## src/rtl/cycle_sequencer.sv

```systemverilog
// Multi-cycle instruction sequencer: walks each instruction through
// FETCH/DECODE/EXECUTE/MEMORY/WRITEBACK, issues one-hot stage enables,
// waits on the cache ready handshake and counts retired instructions.
module cycle_sequencer #(
  parameter int unsigned MEM_TIMEOUT = 15,
  parameter int unsigned COUNT_W     = 32
) (
  input  logic               clock,
  input  logic               reset,
  input  logic               start,
  input  logic               halt_req,
  input  logic               mem_ready,
  input  logic               memReadFlag,
  input  logic               memWriteFlag,
  input  logic               regWriteFlag,
  output logic               fetch_en,
  output logic               decode_en,
  output logic               exec_en,
  output logic               mem_en,
  output logic               wb_en,
  output logic               pc_update_en,
  output logic [2:0]         state,
  output logic               busy,
  output logic               halted,
  output logic               timeout_err,
  output logic [COUNT_W-1:0] instr_count
);

  typedef enum logic [2:0] {
    S_IDLE      = 3'd0,
    S_FETCH     = 3'd1,
    S_DECODE    = 3'd2,
    S_EXECUTE   = 3'd3,
    S_MEMORY    = 3'd4,
    S_WRITEBACK = 3'd5,
    S_HALT      = 3'd6,
    S_ILLEGAL   = 3'd7
  } state_t;

  localparam logic [7:0] TIMEOUT_LIMIT = 8'(MEM_TIMEOUT);

  state_t     state_q, state_d;
  logic [7:0] wait_q;
  logic       rd_q, wr_q, rw_q;
  logic       halt_q;
  logic       retire, timeout, wait_inc, wait_clr, halt_clr;

  // Next-state decode: retire, timeout and wait-counter control.
  always_comb begin
    // NOTE: every signal gets a default before the case so no path leaves it unassigned (no latches).
    state_d  = state_q;
    retire   = 1'b0;
    timeout  = 1'b0;
    wait_inc = 1'b0;
    halt_clr = 1'b0;
    unique case (state_q)
      S_IDLE:      if (start) state_d = S_FETCH;
      S_FETCH: begin
        if (mem_ready)                   state_d  = S_DECODE;
        else if (wait_q == TIMEOUT_LIMIT) timeout = 1'b1;
        else                              wait_inc = 1'b1;
      end
      S_DECODE:    state_d = S_EXECUTE;
      S_EXECUTE: begin
        if (rd_q || wr_q) state_d = S_MEMORY;
        else if (rw_q)    state_d = S_WRITEBACK;
        else              retire  = 1'b1;
      end
      S_MEMORY: begin
        if (mem_ready) begin
          if (rd_q && rw_q) state_d = S_WRITEBACK;
          else              retire  = 1'b1;
        end else if (wait_q == TIMEOUT_LIMIT) begin
          timeout = 1'b1;
        end else begin
          wait_inc = 1'b1;
        end
      end
      S_WRITEBACK: retire = 1'b1;
      S_HALT: begin
        if (start) begin
          state_d  = S_FETCH;
          halt_clr = 1'b1;
        end
      end
      default:     state_d = S_IDLE;
    endcase
    // A halt request arriving in the retire cycle itself still stops here.
    if (retire)  state_d = (halt_q || halt_req) ? S_HALT : S_FETCH;
    if (timeout) state_d = S_HALT;
    wait_clr = (state_d != state_q) && (state_d == S_FETCH || state_d == S_MEMORY);
  end

  // State, wait counter, sampled flags, halt latch and retire counter.
  always_ff @(posedge clock) begin
    // NOTE: sequential state uses non-blocking assignments so all registers update together at the edge.
    if (reset) begin
      state_q     <= S_IDLE;
      wait_q      <= '0;
      rd_q        <= 1'b0;
      wr_q        <= 1'b0;
      rw_q        <= 1'b0;
      halt_q      <= 1'b0;
      timeout_err <= 1'b0;
      instr_count <= '0;
    end else begin
      state_q <= state_d;
      if (wait_clr)      wait_q <= '0;
      else if (wait_inc) wait_q <= wait_q + 8'd1;
      if (state_q == S_DECODE) begin
        rd_q <= memReadFlag;
        wr_q <= memWriteFlag;
        rw_q <= regWriteFlag;
      end
      halt_q <= halt_req | (halt_q & ~halt_clr);
      if (timeout) timeout_err <= 1'b1;
      if (retire)  instr_count <= instr_count + COUNT_W'(1);
    end
  end

  assign state        = state_q;
  assign fetch_en     = (state_q == S_FETCH);
  assign decode_en    = (state_q == S_DECODE);
  assign exec_en      = (state_q == S_EXECUTE);
  assign mem_en       = (state_q == S_MEMORY);
  assign wb_en        = (state_q == S_WRITEBACK);
  assign pc_update_en = retire;
  assign busy         = fetch_en | decode_en | exec_en | mem_en | wb_en;
  assign halted       = (state_q == S_HALT);

endmodule

```

## config.mk

```make
export PLATFORM = ihp-sg13g2
export DESIGN_NAME = cycle_sequencer
export DESIGN_NICKNAME = d
export VERILOG_FILES = /design/src/rtl/cycle_sequencer.sv
export SDC_FILE = /design/constraint.sdc
export NUM_CORES = 1
export LEC_CHECK = 0
export BUFFER_PORTS_ARGS = -buffer_cell sg13g2_buf_2
export CELL_PAD_IN_SITES_DETAIL_PLACEMENT = 1
export CELL_PAD_IN_SITES_GLOBAL_PLACEMENT = 1
export CORE_MARGIN = 20
export CORE_UTILIZATION = 48
export CTS_CLUSTER_DIAMETER = 30
export DETAILED_ROUTE_END_ITERATION = 6
export MAX_ROUTING_LAYER = Metal4
export PLACE_DENSITY = 0.95
export SLEW_MARGIN = 15
export SYNTH_ARGS = -nofsm -noshare
export SYNTH_HDL_FRONTEND = slang
export SYNTH_SLANG_ARGS = --single-unit
```

## constraint.sdc

```tcl
create_clock -name clock -period 3.4 [get_ports clock]
set_input_delay 1.02 -clock clock [delete_from_list [all_inputs] [get_ports clock]]
set_output_delay 1.02 -clock clock [all_outputs]
set_load 0.02 [all_outputs]
```

==> impl_metrics.py, run 1 <==
metrics = {
    "cts": {
        "clock_tree_from_tritoncts": "built",
        "clk_root_buffer_cell": "sg13g2_buf_4",
        "hold_buffers": 0,
        "post_cts_setup_repair_bufs": 0,
        "h-tree-depth": 3,
        "clock_path_buffers": 2,
        "cts.sinks": 48,
        "cts_inserted_buffers": 9,
        "cts.repair.resized": 0,
        "clk-insertion-delay-late_ns": 0.23,
        "path_clk_slew_ns": 0.04,
    },
    "floorplanning": {
        "design.portCount": 52,
        "floorplan.initialDensity": 0.510,
        "floorplan.tapcells": 0,
        "die_width_um": 140,
        "core_region_area_um2": 9390,
        "die-area_um2": 19600,
        "die_height_um": 140,
        "rows": 25,
    },
    "final_layout": {
        "final_nets": 409,
        "fillerInstances": 656,
        "instances_no_fill": 399,
        "antenna-diode-count": 0,
        "post_route_cells_drive_above_1_share": 0.153,
        "area_growth_syn_to_layout_pct": 18.7,
    },
    "pwr": {
        "pwr_dens_nw_per_um2": 229,
        "cellLeakagePower_nw": 212,
        "ir_drop_mv": 1.96,
    },
    "worst_hold_path": {
        "hold_class": "reg2reg",
    },
    "yosys": {
        "post_synth_top_area_share": 0.491,
        "synth-seq-cells": 48,
        "number_of_instances_in_the_synthesized_netlist": 293,
        "yosysTopAreaCell": "sg13g2_dfrbpq_1",
        "synth.top_cells.by_area": "sg13g2_dfrbpq_1 (49%), sg13g2_xor2_1 (7.0%), sg13g2_nor2_1 (6.7%), sg13g2_a21oi_1 (3.2%), sg13g2_nand4_1 (3.2%)",
        "seq_area_frac_synth": 0.491,
        "postSynth.topFlopCell": "sg13g2_dfrbpq_1",
        "post_synth_num_cell_types": 31,
        "syn_area_um2": 4780,
        "yosysWarningCount": 1,
        "postSynthAreaPerCell_um2": 16.3,
    },
    "drt": {
        "drcViolationCount": 0,
        "num_vias": 2240,
        "routed_wl_mm": 9.34,
        "routedWlPerCell_um": 23.4,
        "drt_first_iter_violations": 140,
        "detail_route.first_pass.iterations": 4,
        "antenna_left": 0,
        "vias_per_cell": 5.61,
    },
    "critical_path": {
        "required_ns": 2.38,
        "timing.critical_path.from_type": "primary input",
        "cp_max_fo": 5,
        "critPathCaptureType": "primary output",
        "timing.critical_path.arrival_ns": 1.72,
        "worstSetupPathType": "in2out",
    },
    "placed_design": {
        "dp.cells": 390,
        "hpwlAfterDp_mm": 7.56,
        "gp_routability_congestion": 0.607,
        "portBuffers": 51,
    },
    "sta": {
        "worst_slew_margin_rel": 0.812,
        "fin_worst_skew_ns": 0.00870,
        "tmin_final_ns": 2.74,
        "setup_viol": 0,
        "pins_over_their_fanout_limit": 0,
        "max_clock_freq_mhz": 364,
        "period_utilisation_layout": 0.807,
        "setup_repair_after_global_routing_missed_its_margin": "false",
        "worst-slew-pin-transition_ns": 0.472,
        "final-hold-violation-count": 0,
        "totalNegativeSetupSlack_ns": 0,
        "timing_max_transition_violations_final": 0,
    },
    "global_route": {
        "grt_pass1_vias": 2399,
        "global_route_wire_length_before_repair_mm": 15.2,
        "global_route.overflow_total": 0,
        "grt_use_total": 0.0943,
        "maximum_number_of_pins_on_one_net_before_global_route_repair": 9,
        "initial_antenna_violation_count": 0,
    },
    "job": {
        "max-cap-violations": 0,
    },
    "status": {
        "outcome": "complete, no violations",
    },
}
==> layout by cell type (no fill, tap or decap), drive strengths merged <==
cell / instances
o21ai: 14
nand3: 11
nor2b: 5
xor2: 23
nand2b: 2
nor4: 6
nor2: 44
a21oi: 18
nor3: 2
a21o: 1
and2: 12
buf: 75
mux2: 6
nand3b: 3
xnor2: 4
or4: 1
nand2: 18
inv: 15
and4: 5
a221oi: 4
tiehi: 48
and3: 5
dfrbpq: 48
nand4: 14
or2: 2
or3: 11
a22oi: 2
==> cells in the mapped netlist (5+ instances only) <==
master and count:
sg13g2_a21oi_1 17, sg13g2_and2_1 12, sg13g2_and3_1 5, sg13g2_and4_1 5, sg13g2_buf_1 11, sg13g2_dfrbpq_1 48, sg13g2_inv_1 15, sg13g2_mux2_1 6
sg13g2_nand2_1 18, sg13g2_nand3_1 11, sg13g2_nand4_1 14, sg13g2_nor2_1 44, sg13g2_nor2b_1 5, sg13g2_nor4_1 6, sg13g2_o21ai_1 14, sg13g2_or3_1 11
sg13g2_xor2_1 23
==> power by group <==
group          total (mW)  switching [mW]  internal (mW)
Sequential          0.825          0.0219          0.803
Clock               0.217           0.120         0.0974
Combinational       0.256           0.158         0.0975
Total                1.30           0.300          0.998
==> layout make-up <==
type                            count  area, µm²  area share
Multi-Input combinational cell    213       2190       0.386
Clock buffer                        9        131      0.0230
Inverter                           15       81.6      0.0144
Timing Repair Buffer               66        572       0.101
Tie cell                           48        348      0.0614
Sequential cell                    48       2350       0.414
==> metrics by stage <==
stage          instance area (µm²)   util  setup slack (ns)  hold slack, ns  power, mW
6_report                      5680  0.605             0.655           0.291       1.30
5_1_grt                       5680  0.605             0.592           0.313       1.36
4_1_cts                       5680  0.605             0.671           0.295       1.31
3_5_place_dp                  5550  0.591             0.677           0.281       1.09
3_3_place_gp                  5550  0.591             0.768           0.283       1.08
2_1_floorplan                 5130      -             0.974           0.292       1.02
==> critical path: stages <==
cell             delay, ns
sg13g2_buf_2          0.08
sg13g2_nor2_1         0.05
sg13g2_nand3b_1       0.26
sg13g2_nand2_1        0.17
sg13g2_buf_2          0.15
==> sequential cells by signal, indices dropped and copies added (netlist names) <==
register	flops
wait_q	8
instr_count	32
timeout_err	1
rd_q	1
wr_q	1
rw_q	1
halt_q	1
state	3
==> cells by family after synthesis <==
| kind of cell | share of synthesized area |
|---|---|
| xor gates and xnor gates | 0.0819 |
| DFF | 0.491 |
| other | 0.00152 |
| buffers and inverters | 0.0485 |
| AOI/OAI and AO/OA | 0.0811 |
| muxes | 0.0228 |
| and+or+nand+nor | 0.273 |
==> per-layer routing <==
| layer | share of wire | vias up | track usage | wire length [µm] |
|---|---|---|---|---|
| Metal4 | 0.020 | 0 | 0 | 187 |
| Metal2 | 0.57 | 1004 | 0.182 | 5350 |
| Metal5 | 0 | - | - | 0 |
| Metal3 | 0.41 | 28 | 0.0993 | 3800 |
| Metal1 | - | 1208 | - | - |
==> worst paths after layout <==
check	from	to	slack, ns	cells past startpoint
min	timeout_err	timeout_err	0.29	2
max	mem_ready	pc_update_en	0.66	5
max reg2reg	state[1]	instr_count[24]	1.51	7
min reg2reg	timeout_err	timeout_err	0.29	2
(Power assumes the default switching activity.)
==> inputs of run 2 (changes only) <==
CORE_UTILIZATION = 44   (was 48)
PLACE_DENSITY = 0.89   (was 0.95)
clock period = 2.8 ns   (was 3.4 ns; I/O delays follow)
==> impl_metrics.py, run 2 (synthesis gave the netlist of run 1 again) <==
metrics = {
    "placed_design": {
        "hpwlAfterDp_mm": 7.61,
        "portBuffers": 51,
        "dpl-instance-area_um2": 5550,
        "gp_routability_congestion": 0.623,
    },
    "floorplanning": {
        "rows": 26,
        "floorplan.initialDensity": 0.470,
        "floorplan.tapcells": 0,
        "die_width_um": 144,
        "core_region_area_um2": 10200,
        "die-area_um2": 20800,
        "die_height_um": 144,
        "design.portCount": 52,
    },
    "drt": {
        "routedWlPerCell_um": 23.7,
        "antenna_left": 0,
        "drt_first_iter_violations": 143,
        "detail_route.first_pass.iterations": 4,
        "vias_per_cell": 5.46,
        "routed_wl_mm": 9.47,
        "drcViolationCount": 0,
        "num_vias": 2185,
    },
    "pwr": {
        "cellLeakagePower_nw": 262,
        "ir_drop_mv": 2.41,
        "pwr_dens_nw_per_um2": 278,
    },
    "sta": {
        "period_utilisation_layout": 0.825,
        "tmin_final_ns": 2.31,
        "timing_max_transition_violations_final": 0,
        "setup_repair_after_global_routing_missed_its_margin": "false",
        "final-hold-violation-count": 0,
        "fin_worst_skew_ns": 0.00533,
        "totalNegativeSetupSlack_ns": 0,
        "setup_viol": 0,
        "max_clock_freq_mhz": 433,
        "worst-slew-pin-transition_ns": 0.576,
        "pins_over_their_fanout_limit": 0,
        "worst_slew_margin_rel": 0.770,
    },
    "final_layout": {
        "post_route_cells_drive_above_1_share": 0.153,
        "area_growth_syn_to_layout_pct": 18.8,
        "layout_common_cells": "sg13g2_buf_2 (51), sg13g2_dfrbpq_1 (48), sg13g2_tiehi (48)",
        "regMostFlops": "instr_count",
        "final_nets": 410,
        "layout.cell_area.non_filler_um2": 5680,
        "antenna-diode-count": 0,
        "mostFrequentLayoutCell": "sg13g2_buf_2",
        "largest_register_ffs": 32,
    },
    "global_route": {
        "global_route.overflow_total": 0,
        "grt_use_total": 0.0870,
        "maximum_number_of_pins_on_one_net_before_global_route_repair": 9,
        "grt_pass1_vias": 2430,
        "initial_antenna_violation_count": 0,
        "global_route_wire_length_before_repair_mm": 15.1,
    },
    "critical_path": {
        "worstSetupPathType": "in2out",
        "required_ns": 1.96,
        "timing.critical_path.arrival_ns": 1.47,
        "critPathCaptureType": "primary output",
        "cp_max_fo": 5,
        "timing.critical_path.from_type": "primary input",
    },
    "cts": {
        "hold_buffers": 0,
        "post_cts_setup_repair_bufs": 0,
        "cts_inserted_buffers": 9,
        "cts.repair.resized": 0,
        "h-tree-depth": 3,
        "cts.sinks": 48,
        "path_clk_slew_ns": 0.04,
        "clk_root_buffer_cell": "sg13g2_buf_4",
        "clock_tree_from_tritoncts": "built",
        "clk-insertion-delay-late_ns": 0.23,
        "clock_path_buffers": 2,
    },
    "status": {
        "outcome": "complete, no violations",
    },
    "worst_hold_path": {
        "hold_class": "reg2reg",
    },
    "job": {
        "max-cap-violations": 0,
    },
}
[run 2: changes by cell type in the layout (fill, tap and decap cells not counted)]
cell and change:
sg13g2_buf_1 +1
[run 2: stage by stage]
step | utilization | hold WS (ns) | std cells | setup slack, ns | power [mW]
2_1_floorplan | - | 0.292 | 340 | 0.734 | 1.24
3_3_place_gp | 0.545 | 0.304 | 391 | 0.529 | 1.32
3_5_place_dp | 0.545 | 0.316 | 391 | 0.493 | 1.33
4_1_cts | 0.558 | 0.330 | 400 | 0.488 | 1.59
5_1_grt | 0.558 | 0.349 | 400 | 0.413 | 1.65
6_report | 0.558 | 0.324 | 400 | 0.489 | 1.58
[run 2: layer usage]
layer,track usage,routed length (µm),vias up
Metal3,0.0915,3880,18
Metal4,0,65,0
Metal1,-,-,1210
Metal5,-,0,-
Metal2,0.168,5520,957
[run 2: where the power goes]
part           internal (mW)  switching [mW]
Clock                  0.118           0.142
Sequential             0.976          0.0287
Combinational          0.119           0.196
[run 2: path summary, 6_finish.rpt]
path         cells after the start   startpoint            to  slack [ns]
max                              5    mem_ready  pc_update_en        0.49
min                              2  timeout_err   timeout_err        0.32
max reg2reg                      7     state[0]     wait_q[7]        0.95
min reg2reg                      2  timeout_err   timeout_err        0.32
[run 2: final cells by class]
cell class	count	area, µm²
Inverter	15	81.6
Timing Repair Buffer	67	579
Clock buffer	9	131
Multi-Input combinational cell	213	2190
Sequential cell	48	2350
Tie cell	48	348
Fill cell	724	4510
[run 2: critical path: stages]
cell and delay, ns:
sg13g2_buf_2 0.08, sg13g2_nor2_1 0.05, sg13g2_nand3b_1 0.22, sg13g2_nand2_1 0.14, sg13g2_buf_2 0.14
